<file path="src/rtl/multicycle_ctrl.sv">
// ---------------------------------------------------------------------------
// multicycle_ctrl
//   Multi-cycle control FSM for a MIPS-subset datapath
//   (ADD/SUB/AND/OR/SLT, ADDI/LW/SW/SLTI/BEQ). It steps through
//   FETCH/DECODE/EXEC/MEM/WB and drives the datapath's write strobes and mux
//   selects. Instruction fetch and data access share a single memory port
//   through a req/ack handshake. The block counts retired instructions and
//   halts on an illegal opcode or when a memory access times out.
//
// Ports
//   clk_i, rst_i            clock, synchronous active-high reset
//   run_i                   execute enable, sampled at instruction boundaries
//   op_i, funct_i           instr[31:26] / instr[5:0] from the instruction reg
//   zero_i                  ALU result == 0 (used for BEQ in EXEC)
//   mem_ack_i               memory completes the current access this cycle
//   mem_read_o/mem_write_o  memory requests, held until ack
//   i_or_d_o                memory address: 0 = PC, 1 = ALUOut
//   ir_write_o, pc_write_o  instruction-register / PC load strobes
//   pc_src_o                PC input: 0 = ALU result, 1 = ALUOut
//   alu_src_a_o/_b_o        ALU operand selects
//   alu_op_o                0 ADD, 1 SUB, 2 AND, 3 OR, 4 SLT
//   reg_write_o, reg_dst_o, mem_to_reg_o   register-file write controls
//   state_o                 0 IDLE .. 6 HALT
//   illegal_o, timeout_o    sticky error flags
//   instr_cnt_o             retired-instruction count (wraps)
// ---------------------------------------------------------------------------
module multicycle_ctrl #(
    parameter int MEM_TIMEOUT = 16,   // 1..255
    parameter int CNT_W       = 32
) (
    input  logic             clk_i,
    input  logic             rst_i,
    input  logic             run_i,
    input  logic [5:0]       op_i,
    input  logic [5:0]       funct_i,
    input  logic             zero_i,
    input  logic             mem_ack_i,
    output logic             mem_read_o,
    output logic             mem_write_o,
    output logic             i_or_d_o,
    output logic             ir_write_o,
    output logic             pc_write_o,
    output logic             pc_src_o,
    output logic             alu_src_a_o,
    output logic [1:0]       alu_src_b_o,
    output logic [2:0]       alu_op_o,
    output logic             reg_write_o,
    output logic             reg_dst_o,
    output logic             mem_to_reg_o,
    output logic [2:0]       state_o,
    output logic             illegal_o,
    output logic             timeout_o,
    output logic [CNT_W-1:0] instr_cnt_o
);

    typedef enum logic [2:0] {
        S_IDLE   = 3'd0,
        S_FETCH  = 3'd1,
        S_DECODE = 3'd2,
        S_EXEC   = 3'd3,
        S_MEM    = 3'd4,
        S_WB     = 3'd5,
        S_HALT   = 3'd6
    } state_t;

    localparam logic [5:0] OP_RTYPE = 6'h00;
    localparam logic [5:0] OP_BEQ   = 6'h04;
    localparam logic [5:0] OP_ADDI  = 6'h08;
    localparam logic [5:0] OP_SLTI  = 6'h0A;
    localparam logic [5:0] OP_LW    = 6'h23;
    localparam logic [5:0] OP_SW    = 6'h2B;

    localparam logic [5:0] FN_ADD = 6'h20;
    localparam logic [5:0] FN_SUB = 6'h22;
    localparam logic [5:0] FN_AND = 6'h24;
    localparam logic [5:0] FN_OR  = 6'h25;
    localparam logic [5:0] FN_SLT = 6'h2A;

    localparam logic [2:0] ALU_ADD = 3'd0;
    localparam logic [2:0] ALU_SUB = 3'd1;
    localparam logic [2:0] ALU_AND = 3'd2;
    localparam logic [2:0] ALU_OR  = 3'd3;
    localparam logic [2:0] ALU_SLT = 3'd4;

    // Last wait-count value at which an ack is still accepted.
    localparam logic [7:0] WAIT_LAST = 8'(MEM_TIMEOUT - 1);

    state_t           state;
    logic [5:0]       op_q;
    logic [5:0]       funct_q;
    logic [7:0]       wait_cnt;
    logic             illegal_q;
    logic             timeout_q;
    logic [CNT_W-1:0] instr_cnt_q;

    function automatic logic is_legal(input logic [5:0] op, input logic [5:0] fn);
        case (op)
            OP_RTYPE: return (fn == FN_ADD) || (fn == FN_SUB) || (fn == FN_AND) ||
                             (fn == FN_OR)  || (fn == FN_SLT);
            OP_BEQ, OP_ADDI, OP_SLTI, OP_LW, OP_SW: return 1'b1;
            default:  return 1'b0;
        endcase
    endfunction

    function automatic logic [2:0] r_alu_op(input logic [5:0] fn);
        case (fn)
            FN_SUB:  return ALU_SUB;
            FN_AND:  return ALU_AND;
            FN_OR:   return ALU_OR;
            FN_SLT:  return ALU_SLT;
            default: return ALU_ADD;
        endcase
    endfunction

    logic wait_expired;
    logic retire;
    logic in_access;

    assign in_access    = (state == S_FETCH) || (state == S_MEM);
    assign wait_expired = (wait_cnt == WAIT_LAST) && !mem_ack_i;
    assign retire       = ((state == S_EXEC) && (op_q == OP_BEQ)) ||
                          ((state == S_MEM)  && (op_q == OP_SW) && mem_ack_i) ||
                          (state == S_WB);

    // NOTE: sequential state uses non-blocking assignments only, so every
    // register samples pre-edge values regardless of statement order.
    always_ff @(posedge clk_i) begin
        // NOTE: reset is synchronous; it is only seen on a rising clock edge.
        if (rst_i) begin
            state       <= S_IDLE;
            op_q        <= '0;
            funct_q     <= '0;
            wait_cnt    <= '0;
            illegal_q   <= 1'b0;
            timeout_q   <= 1'b0;
            instr_cnt_q <= '0;
        end else begin
            case (state)
                S_IDLE: if (run_i) state <= S_FETCH;
                S_FETCH: begin
                    if (mem_ack_i) begin
                        state <= S_DECODE;
                    end else if (wait_expired) begin
                        state     <= S_HALT;
                        timeout_q <= 1'b1;
                    end
                end
                S_DECODE: begin
                    op_q    <= op_i;
                    funct_q <= funct_i;
                    if (is_legal(op_i, funct_i)) begin
                        state <= S_EXEC;
                    end else begin
                        state     <= S_HALT;
                        illegal_q <= 1'b1;
                    end
                end
                S_EXEC: begin
                    case (op_q)
                        OP_LW, OP_SW: state <= S_MEM;
                        OP_BEQ:       state <= run_i ? S_FETCH : S_IDLE;
                        default:      state <= S_WB;
                    endcase
                end
                S_MEM: begin
                    if (mem_ack_i) begin
                        if (op_q == OP_LW) state <= S_WB;
                        else               state <= run_i ? S_FETCH : S_IDLE;
                    end else if (wait_expired) begin
                        state     <= S_HALT;
                        timeout_q <= 1'b1;
                    end
                end
                S_WB:    state <= run_i ? S_FETCH : S_IDLE;
                S_HALT:  state <= S_HALT;
                default: state <= S_IDLE;
            endcase

            // Counts unacknowledged cycles of the current access; any other
            // state or an ack clears it, so each FETCH/MEM entry starts at 0.
            if (in_access && !mem_ack_i) wait_cnt <= wait_cnt + 8'd1;
            else                         wait_cnt <= '0;

            if (retire) instr_cnt_q <= instr_cnt_q + CNT_W'(1);
        end
    end

    // NOTE: every output gets a default before the case so no latch is
    // inferred for states that leave a signal unassigned.
    always_comb begin
        mem_read_o   = 1'b0;
        mem_write_o  = 1'b0;
        i_or_d_o     = 1'b0;
        ir_write_o   = 1'b0;
        pc_write_o   = 1'b0;
        pc_src_o     = 1'b0;
        alu_src_a_o  = 1'b0;
        alu_src_b_o  = 2'd0;
        alu_op_o     = ALU_ADD;
        reg_write_o  = 1'b0;
        reg_dst_o    = 1'b0;
        mem_to_reg_o = 1'b0;
        state_o      = 3'd0;
        illegal_o    = 1'b0;
        timeout_o    = 1'b0;
        instr_cnt_o  = '0;
        // Everything is forced low while reset is asserted, which also drops
        // any in-flight memory request immediately.
        if (!rst_i) begin
            state_o     = state;
            illegal_o   = illegal_q;
            timeout_o   = timeout_q;
            instr_cnt_o = instr_cnt_q;
            case (state)
                S_FETCH: begin
                    mem_read_o  = 1'b1;
                    alu_src_b_o = 2'd1;
                    ir_write_o  = mem_ack_i;
                    pc_write_o  = mem_ack_i;
                end
                S_DECODE: alu_src_b_o = 2'd3;   // precompute branch target
                S_EXEC: begin
                    alu_src_a_o = 1'b1;
                    case (op_q)
                        OP_RTYPE: alu_op_o = r_alu_op(funct_q);
                        OP_ADDI, OP_LW, OP_SW: alu_src_b_o = 2'd2;
                        OP_SLTI: begin
                            alu_src_b_o = 2'd2;
                            alu_op_o    = ALU_SLT;
                        end
                        OP_BEQ: begin
                            alu_op_o   = ALU_SUB;
                            pc_write_o = zero_i;
                            pc_src_o   = zero_i;
                        end
                        default: ;
                    endcase
                end
                S_MEM: begin
                    i_or_d_o    = 1'b1;
                    mem_read_o  = (op_q == OP_LW);
                    mem_write_o = (op_q == OP_SW);
                end
                S_WB: begin
                    reg_write_o  = 1'b1;
                    reg_dst_o    = (op_q == OP_RTYPE);
                    mem_to_reg_o = (op_q == OP_LW);
                end
                default: ;
            endcase
        end
    end

endmodule

</file>
<file path="config.mk">
export PLATFORM = ihp-sg13g2
export DESIGN_NAME = multicycle_ctrl
export DESIGN_NICKNAME = d
export VERILOG_FILES = /design/src/rtl/multicycle_ctrl.sv
export SDC_FILE = /design/constraint.sdc
export NUM_CORES = 1
export LEC_CHECK = 0
export CAP_MARGIN = 20
export CORE_MARGIN = 20
export CORE_UTILIZATION = 60
export DETAILED_ROUTE_END_ITERATION = 16
export DONT_BUFFER_PORTS = 1
export PLACE_DENSITY = 0.75
export SYNTH_ARGS = -nofsm -noshare
export SYNTH_HDL_FRONTEND = slang
export SYNTH_SLANG_ARGS = --single-unit
</file>
<file path="constraint.sdc">
create_clock -name clk_i -period 1.6 [get_ports clk_i]
set_input_delay 0.08 -clock clk_i [delete_from_list [all_inputs] [get_ports clk_i]]
set_output_delay 0.08 -clock clk_i [all_outputs]
set_load 0.1 [all_outputs]
</file>
<file path="ihp-sg13g2_excerpts/config.mk">
# Excerpt of ihp-sg13g2/config.mk
# A value set with ?= is a default, which the design's own settings replace.
export DONT_USE_CELLS += \
sg13g2_lgcp_1 \
sg13g2_sighold \
sg13g2_slgcp_1 \
sg13g2_dfrbp_2
export MIN_ROUTING_LAYER    ?= Metal2
export MAX_ROUTING_LAYER    ?= Metal5
</file>
<file path="ihp-sg13g2_excerpts/tech.lef">
# Excerpt of ihp-sg13g2/lef/sg13g2_tech.lef
LAYER Metal2
  TYPE ROUTING ;
  DIRECTION VERTICAL ;
  PITCH 0.48 ;
  WIDTH 0.20 ;
END Metal2
LAYER Metal3
  TYPE ROUTING ;
  DIRECTION HORIZONTAL ;
  PITCH 0.42 ;
  WIDTH 0.20 ;
END Metal3
LAYER Metal4
  TYPE ROUTING ;
  DIRECTION VERTICAL ;
  PITCH 0.48 ;
  WIDTH 0.20 ;
END Metal4
LAYER Metal5
  TYPE ROUTING ;
  DIRECTION HORIZONTAL ;
  PITCH 0.42 ;
  WIDTH 0.20 ;
END Metal5
# Excerpt of ihp-sg13g2/lef/sg13g2_stdcell.lef
SITE CoreSite
  CLASS CORE ;
  SIZE 0.48 BY 3.78 ;
END CoreSite
</file>
<file path="ihp-sg13g2_excerpts/setRC.tcl">
# Excerpt of ihp-sg13g2/setRC.tcl
# kohm/um and pF/um, for estimates until the routed wires are extracted.
set_layer_rc -layer Metal2 -resistance 2.53519E-03 -capacitance 1.69121E-04
set_layer_rc -layer Metal3 -resistance 1.54329E-03 -capacitance 1.82832E-04
set_layer_rc -layer Metal4 -resistance 6.31424E-04 -capacitance 1.66454E-04
set_layer_rc -layer Metal5 -resistance 6.84051E-04 -capacitance 8.57431E-05
set_wire_rc -signal -resistance 2.07259E-03 -capacitance 1.73072E-04
set_wire_rc -clock -resistance 2.48603E-03 -capacitance 1.44812E-04
</file>
<file path="ihp-sg13g2_excerpts/cells.lib">
/* Parts of the Liberty data used for synthesis and timing (excerpt, values as in the source).
   Cells: for some kinds of gate, the type with the most instances after synthesis of the first run.
   It also covers part of the worst setup path after layout of the first run. Delay tables are given
   for some arcs of that path, cut to the rows and columns near its slews and loads. Other cells,
   attributes and tables are omitted. */
/* ihp-sg13g2/lib/sg13g2_stdcell_typ_1p20V_25C.lib */
library (sg13g2_stdcell_typ_1p20V_25C) {
  delay_model : table_lookup;
  capacitive_load_unit (1,pf);
  leakage_power_unit : "1pW";
  time_unit : "1ns";
  voltage_unit : "1V";
  nom_temperature : 25;
  nom_voltage : 1.2;
  operating_conditions (sg13g2_stdcell_typ_1p20V_25C) {
    process : 1;
    temperature : 25;
    voltage : 1.2;
  }
  lu_table_template (TIMING_DELAY_7x7ds1) {
    variable_1 : input_net_transition;
    variable_2 : total_output_net_capacitance;
  }
  cell (sg13g2_a21oi_1) {
    area : 9.072;
    cell_leakage_power : 114.477;
    pin (Y) {
      direction : "output";
      function : "!((A1*A2)+B1)";
      max_capacitance : 0.3;
    }
    pin (A1) {
      direction : "input";
      capacitance : 0.00301392;
    }
    pin (A2) {
      direction : "input";
      capacitance : 0.00304949;
    }
    pin (B1) {
      direction : "input";
      capacitance : 0.00287829;
    }
  }
  cell (sg13g2_a21oi_2) {
    area : 14.5152;
    pin (Y) {
      direction : "output";
      function : "!((A1*A2)+B1)";
      max_capacitance : 0.6;
      timing () {
        related_pin : "A1";
        timing_sense : negative_unate;
        timing_type : combinational;
        cell_rise (TIMING_DELAY_7x7ds1) {
          index_1 ("0.0186, 0.0966, 0.174");
          index_2 ("0.001, 0.0468");
          values ( \
            "0.0426892, 0.17852", \
            "0.0672979, 0.210893", \
            "0.0802396, 0.238021" \
          );
        }
      }
    }
    pin (A1) {
      direction : "input";
      capacitance : 0.00581304;
    }
    pin (A2) {
      direction : "input";
      capacitance : 0.00608028;
    }
    pin (B1) {
      direction : "input";
      capacitance : 0.00564011;
    }
  }
  cell (sg13g2_dfrbpq_1) {
    area : 48.9888;
    cell_leakage_power : 510.516;
    pin (Q) {
      direction : "output";
      function : "IQ";
      max_capacitance : 0.3;
      timing () {
        related_pin : "CLK";
        timing_sense : non_unate;
        timing_type : rising_edge;
        cell_fall (TIMING_DELAY_7x7ds1) {
          index_1 ("0.0186, 0.0966");
          index_2 ("0.0234, 0.039");
          values ( \
            "0.209118, 0.243731", \
            "0.246853, 0.281603" \
          );
        }
      }
    }
    pin (CLK) {
      direction : "input";
      capacitance : 0.00276968;
    }
    pin (D) {
      direction : "input";
      capacitance : 0.00141962;
    }
    pin (RESET_B) {
      direction : "input";
      capacitance : 0.00508666;
    }
    ff (IQ,IQN) {
      clear : "RESET_B'";
      clocked_on : "CLK";
      next_state : "D";
    }
  }
  cell (sg13g2_nand3_1) {
    area : 9.072;
    pin (Y) {
      direction : "output";
      function : "!(A*B*C)";
      max_capacitance : 0.3;
      timing () {
        related_pin : "A";
        timing_sense : negative_unate;
        timing_type : combinational;
        cell_fall (TIMING_DELAY_7x7ds1) {
          index_1 ("0.174, 0.3294");
          index_2 ("0.001, 0.0234, 0.039");
          values ( \
            "0.0856332, 0.252329, 0.347774", \
            "0.108146, 0.311207, 0.416124" \
          );
        }
      }
    }
    pin (A) {
      direction : "input";
      capacitance : 0.00287977;
    }
    pin (B) {
      direction : "input";
      capacitance : 0.00300949;
    }
    pin (C) {
      direction : "input";
      capacitance : 0.00297917;
    }
  }
  cell (sg13g2_nor2_1) {
    area : 7.2576;
    cell_leakage_power : 82.9235;
    pin (Y) {
      direction : "output";
      function : "!(A+B)";
      max_capacitance : 0.3;
    }
    pin (A) {
      direction : "input";
      capacitance : 0.00304068;
    }
    pin (B) {
      direction : "input";
      capacitance : 0.00291906;
    }
  }
  cell (sg13g2_nor4_2) {
    area : 21.7728;
    pin (Y) {
      direction : "output";
      function : "!(A+B+C+D)";
      max_capacitance : 0.6;
      timing () {
        related_pin : "A";
        timing_sense : negative_unate;
        timing_type : combinational;
        cell_rise (TIMING_DELAY_7x7ds1) {
          index_1 ("0.0186, 0.0966, 0.174, 0.3294");
          index_2 ("0.001, 0.0468");
          values ( \
            "0.111204, 0.386114", \
            "0.13666, 0.41212", \
            "0.153314, 0.431654", \
            "0.175937, 0.465974" \
          );
        }
      }
    }
    pin (A) {
      direction : "input";
      capacitance : 0.00575888;
    }
    pin (B) {
      direction : "input";
      capacitance : 0.00571716;
    }
    pin (C) {
      direction : "input";
      capacitance : 0.00567206;
    }
    pin (D) {
      direction : "input";
      capacitance : 0.00553397;
    }
  }
}
</file>
# == Use of the excerpt's cells after synthesis of the first run ==
# synth_cell_usage
lib_cell,n,total_area_um2
dfrbpq_1,57,2792.4
nor2_1,54,391.9
a21oi_1,48,435.5
nand3_1,16,145.2
nor4_2,2,43.5
a21oi_2,1,14.5
types not in the excerpt (26),271,2727.0
all cells,449,6549.9

# == Worst setup path after layout of the first run, arc by arc ==
# Loads are pin plus wire capacitance. Wire resistance can move a delay away from a plain table lookup.
# layout_launch
kind,register to register
launch_clk_at_ns,0.3286
# layout_arcs
lib_cell,arc,edge_in_out,input_wire_delay_ns,input_slew_ns,fanout,load_cap_pF,arc_delay_ns,out_arrival_ns
dfrbpq_1,CLK to Q,rise to fall,0.0000,0.0319,7,0.0308,0.2317,0.5602
nor4_2,A to Y,fall to rise,0.0004,0.0997,3,0.0134,0.2118,0.7723
nand3_1,A to Y,rise to fall,0.0002,0.1757,2,0.0154,0.1934,0.9659
a21o_2,A1 to X,fall to fall,0.0002,0.1665,8,0.0446,0.2406,1.2067
a21oi_2,A1 to Y,fall to rise,0.0014,0.0977,2,0.0114,0.1000,1.3081
nor3_1,B to Y,rise to fall,0.0001,0.0759,1,0.0054,0.0605,1.3687
dlygate4sd3_1,A to X,fall to fall,0.0001,0.0391,1,0.0055,0.3861,1.7549
# layout_path_end
arrival_ns,1.7549
required_time_ns,1.8085
path_slack_ns,0.0536

==> impl_metrics.ini, run 1 <==
[clock_network]
cts_tree = built
insertion_delay_ns = 0.33
cts-root-buf = buf_4
cts.sinks = 57
clockBufferDepth = 2
numCtsBuffers = 17
clk_pin_slew_ns = 0.03
cts.htree.levels = 4

[routing]
wl_metal2_um = 7527
first_iter_violations = 222
dr_wl_metal3_um = 5682
ant_nets = 0
drc_errors = 0
drt_first_pass_iters = 4
dr_wl_metal4_um = 734
vias_per_cell = 5.710
post_drt_wl_per_cell_um = 22.24
vias = 3586
wl_um = 13970

[critical_path]
crit_required_ns = 1.81
critPathMaxStageDelay_ns = 0.39
cp-start-kind = flip-flop
crit_path_start = op_q[5]
ff2ff_path_depth = 6
cp.arrival_ns = 1.75
worstSetupPathType = reg2reg
cp_max_fo = 8
cp_top_family = simple AND/OR/NAND/NOR gates
ff2ff_setup_slack_ns = 0.05
cp_slowest_cell = dlygate4sd3_1
cp.depth = 6
critPathCapture = instr_cnt_q[1]
critical_path_buf_inv_count = 1
path_cells = nor4_2, nand3_1, a21o_2, a21oi_2, nor3_1, dlygate4sd3_1
worst_r2r_startpoint = op_q[5]
r2r-end = instr_cnt_q[1]
crit_path_end_kind = flip-flop

[final_layout]
design_area_um2 = 8823
final-seq-area_um2 = 2792
multi_input_area_um2 = 3453
area_growth_pct = 34.71
fill_cells = 363
antenna_cells = 0
fin_nets = 640
drive_gt1_frac = 0.09873

[global_route]
antenna_found_initial = 0
grt_max_degree = 62
grt_pass1_wl_um = 22000
grt_pass1_vias = 3497
grt-ovfl-total = 0
grt_usage = 0.09119

[timing]
fmax_ghz = 0.6466
skew_ns = 0.005488
relSlewSlack = 0.8282
period_needed_ns = 1.546
finalHoldViolCount = 0
drv_fanout = 1
setup_viol = 0
drv_slew = 0
fin_crit_sh = 0.9665
max_slew.worst_pin.slew_ns = 0.4308
setup_ws_ns = 0.05355

[place]
numPortBuffers = 0
dpl_cell_area_um2 = 7347
gp_congestion = 0.5406
pre_cts_slack_ns = 0.1564
dp.final_hpwl_um = 8990

[pwr]
p_switching_uw = 588.8
clockPowerShare = 0.347
powerDensity_nw_per_um2 = 388.6
combPwrFrac = 0.080
p_seq_frac = 0.573
leakagePower_uw = 0.1546
p_sw_frac = 0.1717
p_int_uw = 2840
power.total_uw = 3429
vdd_drop_max_v = 0.003473

[die]
placementRows = 26
die-area_um2 = 20870
n_tap_cell = 0
die_y_um = 144.5
core_um2 = 10240
initial_utilization = 0.6398
die_w_um = 144.5
ios = 69

[logic_synthesis]
synth_top_flop_cell = dfrbpq_1
synth_seq_cells = 57
synth_most_common_cell = dfrbpq_1
yosysUniqueCellTypes = 32
synth_area_leader_cell = dfrbpq_1
synth.area.top_cells = dfrbpq_1 43%, mux2_1 8.0%, a21oi_1 6.6%, nor2_1 6.0%, nor2b_1 5.5%
yosysWarnings = 1
yosysSeqAreaShare = 0.4263
yosysTopAreaCellShare = 0.4263
syn_inst = 449
syn-mean-instance-area_um2 = 14.59
ys_top_cells_by_count = 57 x dfrbpq_1, 54 x nor2_1, 48 x a21oi_1
netlist_area_um2 = 6550

[run_status]
outcome = finished, violations left
violations = fanout limit

[min_path]
hp-class = in2reg

[run]
maxCapViolations = 0
-- sequential cells by signal, summed over array words and instances (netlist names) --
register	cells
instr_cnt_q	32
wait_cnt	8
funct_q	6
op_q	6
state	3
illegal_q	1
timeout_q	1
-- cells in the final DEF (no fill, tap or decap), types with 7 or more instances in the layout --
cell type      count
tiehi             57
nor3_1            11
buf_1             55
buf_2             17
o21ai_1           10
nor2b_1           37
nand4_1           16
buf_8             22
nand2_1           45
nor4_1             7
dlygate4sd3_1     54
nand2b_1          14
a21oi_1           46
inv_1             21
nor2_1            54
mux2_1            29
and2_1             8
nand3_1           16
dfrbpq_1          57
-- through the flow --
stage          instances  TNS [ns]  utilization  hold slack, ns
3_5_place_dp         537         0       0.7177          0.1828
3_3_place_gp         537         0       0.7177          0.1803
2_1_floorplan        505   -0.2288            -          0.1858
6_report             628         0       0.8619        0.001682
5_1_grt              628  -0.02738       0.8619         0.01814
4_1_cts              615         0       0.8469        0.001349
-- routing by layer --
| layer | GRT usage | part of all wire | vias to the layer above |
|---|---|---|---|
| Metal3 | 0.1286 | 0.41 | 134 |
| Metal4 | 0.001315 | 0.053 | 2 |
| Metal2 | 0.2503 | 0.54 | 1583 |
| Metal5 | 0 | 0.0016 | - |
| Metal1 | - | - | 1867 |
-- repair_timing --
item                       4_1_cts  5_1_grt
setup buffers                    0        8
hold endpoints to repair        49        0
resized for setup                1       17
pin swaps                        0        5
setup endpoints to repair        1       15
hold buffers                    54        0
-- logic make-up (layout without fill, tap and decap cells) --
family                    count (synthesis)  after routing  synth area share
buffers and inverters                    51            174           0.05706
and+or+nand+nor                         236            236            0.3191
AOI/OAI and AO/OA                        67             67           0.09833
other                                     1             57          0.001108
xor gates and xnor gates                  8              8           0.01773
DFF                                      57             57            0.4263
muxes                                    29             29           0.08033
-- worst min-delay path by stage --
| stage | slack, ns | cells after the start | startpoint | endpoint |
|---|---|---|---|---|
| 6_report | 0.002 | 2 | rst_i | wait_cnt[0] |
| 5_1_grt | 0.02 | 4 | mem_ack_i | state[2] |
| 3_3_place_gp | 0.18 | 1 | rst_i | instr_cnt_q[14] |
| 4_1_cts | 0.001 | 3 | mem_ack_i | wait_cnt[3] |
| 2_1_floorplan | 0.19 | 2 | funct_i[0] | funct_q[0] |
| 3_5_place_dp | 0.18 | 1 | rst_i | instr_cnt_q[14] |
-- power groups by stage --
stage | clock [µW] | sequential (µW) | combinational, µW
after global routing | 1270 | 1970 | 296
after floorplan | 0 | 1980 | 183
final | 1190 | 1970 | 275
after detailed placement | 0 | 1980 | 190
after global placement | 0 | 1980 | 188
after CTS | 1210 | 1960 | 259
-- cell type report --
class | instances | area share
tie | 57 | 0.04688
clock inverter | 7 | 0.004318
inverter | 15 | 0.009459
timing repair buffer | 135 | 0.1871
clock buffer | 17 | 0.04442
multi-input combinational | 340 | 0.3913
sequential | 57 | 0.3165
(Power assumes the default switching activity.)
==> run 2: changes to the inputs <==
- CORE_MARGIN: 20 -> 18
- RECOVER_POWER: not set -> 50
- TNS_END_PERCENT: not set -> 30
==> run 2 against run 1 <==
The flow still finishes with violations (fanout limit). Global-route usage up 1.0 points. Sequential power about the same. Final area down 0.47%. Clock skew up 0.0014 ns. Critical endpoint unchanged. Largest cell class unchanged.
==> impl_metrics.ini, run 2 (synthesis results as in run 1) <==
[place]
placedCellCount = 539
gp_congestion = 0.5281
dp.final_hpwl_um = 9081
dpl_cell_area_um2 = 7361
numPortBuffers = 0

[routing]
vias = 3626
vias_per_cell = 5.802
post_drt_wl_per_cell_um = 22.45
wl_um = 14030
first_iter_violations = 275
dr_wl_metal4_um = 730
route.top_layer_used = Metal5
ant_nets = 0
wl_metal2_um = 7706
drc_errors = 0
drt_first_pass_iters = 4
dr_wl_metal3_um = 5551

[final_layout]
final_cells = 625
area_growth_pct = 34.07
antenna_cells = 0
drive_gt1_frac = 0.09120
largest_reg_flops = 32
largest-register = instr_cnt_q
reg.largest.list = instr_cnt_q x32, wait_cnt x8
fill_cells = 405
mostFrequentLayoutCells = 57 x dfrbpq_1, 57 x tiehi, 55 x dlygate4sd3_1
fin_util = 0.8261
fin_nets = 637
design_area_um2 = 8782

[die]
ios = 69
core_um2 = 10630
die_w_um = 140.5
n_tap_cell = 0
die_y_um = 140.5
initial_utilization = 0.6161
die-area_um2 = 19730
placementRows = 27

[clock_network]
clk_pin_slew_ns = 0.03
clockBufferDepth = 2
insertion_delay_ns = 0.33
cts-root-buf = buf_4
cts.htree.levels = 4
cts.sinks = 57
numCtsBuffers = 17
cts_tree = built

[timing]
finalHoldViolCount = 0
rsz0062_at_grt = no
fin_crit_sh = 0.9524
relSlewSlack = 0.8227
drv_fanout = 1
skew_ns = 0.006899
max_slew.worst_pin.slew_ns = 0.4445
drv_slew = 0
fmax_ghz = 0.6562
setup_viol = 0
final.setup.tns_ns = 0
period_needed_ns = 1.524

[critical_path]
worstSetupPathType = reg2reg
worst_r2r_startpoint = op_q[1]
cp-start-kind = flip-flop
crit_path_start = op_q[1]
crit_path_end_kind = flip-flop
crit_required_ns = 1.81
critPathCapture = instr_cnt_q[1]
r2r-end = instr_cnt_q[1]
ff2ff_path_depth = 6
cp.arrival_ns = 1.74
cp_max_fo = 8
ff2ff_setup_slack_ns = 0.08

[run]
maxCapViolations = 0

[pwr]
vdd_drop_max_v = 0.004902
powerDensity_nw_per_um2 = 392.3
power.total_uw = 3445
leakagePower_uw = 0.1828

[run_status]
violations = fanout limit
outcome = finished, violations left

[global_route]
grt-ovfl-total = 0
antenna_found_initial = 0
grt_max_degree = 65
grt_usage = 0.1012
grt_pass1_wl_um = 22510
grt_pass1_vias = 3620

[min_path]
hp-class = in2reg
worstHoldStart = rst_i
==> run 2: changes by cell type in the layout (fill, tap and decap cells not counted), sizes merged <==
cell / before / now
buf: 98 / 94
dlygate4sd3: 54 / 55
==> run 2: through the flow <==
step	hold WS, ns	setup slack [ns]
2_1_floorplan	0.1858	-0.1993
3_3_place_gp	0.1662	0.1161
3_5_place_dp	0.1697	0.08236
4_1_cts	0.001523	0.002034
5_1_grt	0.01390	0.001998
6_report	0.002935	0.07615
==> run 2: per-layer routing <==
layer | global-route usage | up-vias
Metal1 | - | 1858
Metal2 | 0.2788 | 1639
Metal3 | 0.1395 | 123
Metal4 | 0.004749 | 6
Metal5 | 0 | -
==> run 2: where the power goes <==
| group | switching (µW) | total [µW] | internal, µW |
|---|---|---|---|
| clock | 439 | 1200 | 765 |
| sequential | 14.3 | 1970 | 1950 |
| combinational | 153 | 274 | 121 |
| total | 606 | 3440 | 2840 |
==> run 2: timing repair <==
action,CTS,global route
gates resized for setup,0,19
endpoints found under the hold margin,50,0
setup buffers,0,3
hold buffers,55,0
setup endpoints to repair,0,41
==> run 2: cell type report <==
class	count	area, µm²	share of cell area
Timing Repair Buffer	132	1624	0.1849
Inverter	15	83.46	0.009504
Clock buffer	17	391.9	0.04463
Sequential cell	57	2792	0.3180
Clock inverter	7	38.10	0.004339
Multi-Input combinational cell	340	3438	0.3915
Tie cell	57	413.7	0.04711
==> run 2: critical path, stage by stage (launching register included) <==
cell and delay (ns):
dfrbpq_1 0.25, nor4_2 0.19, nand3_1 0.15, a21o_2 0.23
a21oi_1 0.12, nor3_1 0.07, dlygate4sd3_1 0.38
==> run 2: worst min-delay path by stage <==
stage,end,cells after the start
global placement,op_q[1],1
finish,wait_cnt[0],2
floorplan,funct_q[0],2
detailed placement,op_q[0],1
global route,state[1],4
CTS,state[2],4
==> run 3: changes to the inputs <==
- CORE_ASPECT_RATIO: not set -> 1.4
==> run 3 against run 2 <==
The run still ends with fanout limit unresolved. Non-clock buffer count down 17. Hold slack hardly changed. Total power down 0.16%. Combinational power is 3% lower. Wire length shrank 4.5%. Clock power is essentially flat. Utilization is 2.2 points lower. Register-to-register slack hardly changed. Sequential share of layout area grew 0.88 points. Via count fell by 3.2%. Critical path depth unchanged. Clock-buffer cell count stayed put. Critical path type unchanged. Critical endpoint is now state[0]. Largest cell class unchanged.
==> impl_metrics.ini, run 3 (synthesis results as in run 1) <==
[run_status]
outcome = finished, violations left
violations = fanout limit

[routing]
drc_errors = 0
post_drt_wl_per_cell_um = 22.05
drt_first_pass_iters = 4
vias = 3510
vias_per_cell = 5.773
wl_um = 13410
ant_nets = 0
first_iter_violations = 243

[die]
placementRows = 32
initial_utilization = 0.6165
core_um2 = 10630
ios = 69
die-area_um2 = 19840
die_w_um = 124.3
die_y_um = 159.6
n_tap_cell = 0

[final_layout]
reg.largest.list = instr_cnt_q x32, wait_cnt x8
antenna_cells = 0
mostFrequentLayoutCells = 57 x dfrbpq_1, 57 x tiehi, 53 x nor2_1
drive_gt1_frac = 0.1003
fill_cells = 426
largest-register = instr_cnt_q
largest_reg_flops = 32
area_growth_pct = 30.44
fin_util = 0.8041
fin_nets = 620

[run]
maxCapViolations = 0

[place]
dp.final_hpwl_um = 9384
gp_congestion = 0.5505
numPortBuffers = 0

[critical_path]
crit_path_end_kind = flip-flop
ff2ff_setup_slack_ns = 0.07
r2r-end = state[0]
critPathMaxStageDelay_ns = 0.41
worstSetupPathType = reg2reg
cp_slowest_cell = dlygate4sd3_1
critical_path_buf_inv_count = 3
cp_top_family = buffers and inverters
cp.arrival_ns = 1.73
cp-start-kind = flip-flop
crit_required_ns = 1.80
cp.depth = 6
cp_max_fo = 8
path_cells = buf_2, nor2_1, dlygate4sd3_1, o21ai_1, dlygate4sd3_1, o21ai_1
worst_r2r_startpoint = state[1]
ff2ff_path_depth = 6

[timing]
rsz0062_at_grt = yes
period_needed_ns = 1.528
fin_crit_sh = 0.9550
skew_ns = 0.003753
max_slew.worst_pin.slew_ns = 0.4406
final.setup.tns_ns = 0
drv_fanout = 1
drv_slew = 0
fmax_ghz = 0.6544
finalHoldViolCount = 0
relSlewSlack = 0.8243
setup_viol = 0

[clock_network]
cts.htree.levels = 4
cts-root-buf = buf_4
clk_pin_slew_ns = 0.03
numCtsBuffers = 17
insertion_delay_ns = 0.33
cts_tree = built
cts.sinks = 57
clockBufferDepth = 2

[global_route]
grt_pass1_vias = 3396
grt-ovfl-total = 0
antenna_found_initial = 0
grt_max_degree = 51
grt_pass1_wl_um = 22020
grt_usage = 0.09682

[min_path]
hp-class = in2reg
hold-path-cell-count = 2
worstHoldStart = rst_i
hold_end = wait_cnt[0]

[pwr]
powerDensity_nw_per_um2 = 402.5
vdd_drop_max_v = 0.003293
leakagePower_uw = 0.1883
run 3: layout make-up:
type                       count  area [µm²]  area share
multi-input combinational    340        3446      0.4033
tie                           57       413.7     0.04842
clock inverter                 7       38.10    0.004460
inverter                      15       83.46    0.009769
sequential                    57        2792      0.3268
timing repair buffer         115        1379      0.1614
clock buffer                  17       391.9     0.04587
run 3: what timing repair did:
action                                  4_1_cts  5_1_grt
hold buffers                                 40        0
endpoints found under the setup margin        0       29
resized for setup                             0       20
setup buffers                                 0        0
hold endpoints to repair                     49        0
run 3: worst max path at each step:
stage,startpoint,to,slack (ns)
global route,op_q[1],state[0],-0.03
floorplan,state[0],pc_write_o,-0.20
CTS,rst_i,instr_cnt_o[12],0.005
detailed placement,instr_cnt_q[2],instr_cnt_q[20],0.14
global placement,instr_cnt_q[1],instr_cnt_q[28],0.22
finish,state[1],state[0],0.07
run 3: metrics by stage:
step	power (µW)	hold WS (ns)	std cells	worst slack (ns)	instance area, µm²
global route	3543	0.02160	608	-0.03066	8544
global placement	2171	0.1648	538	0.2153	7354
finish	3439	0.002991	608	0.07196	8544
detailed placement	2174	0.1709	538	0.1431	7354
floorplan	2158	0.1858	505	-0.1993	6998
CTS	3437	0.002328	602	0.005371	8437
run 3: report_power, final:
group	internal, µW	switching, µW
Clock	765	444
Sequential	1950	14.1
Combinational	115	150
run 3: metal layers:
layer | global-route usage | vias to the layer above | wire (µm)
Metal3 | 0.1251 | 92 | 5138
Metal5 | 0 | - | 0
Metal4 | 0 | 0 | 454
Metal1 | - | 1827 | -
Metal2 | 0.2825 | 1591 | 7817
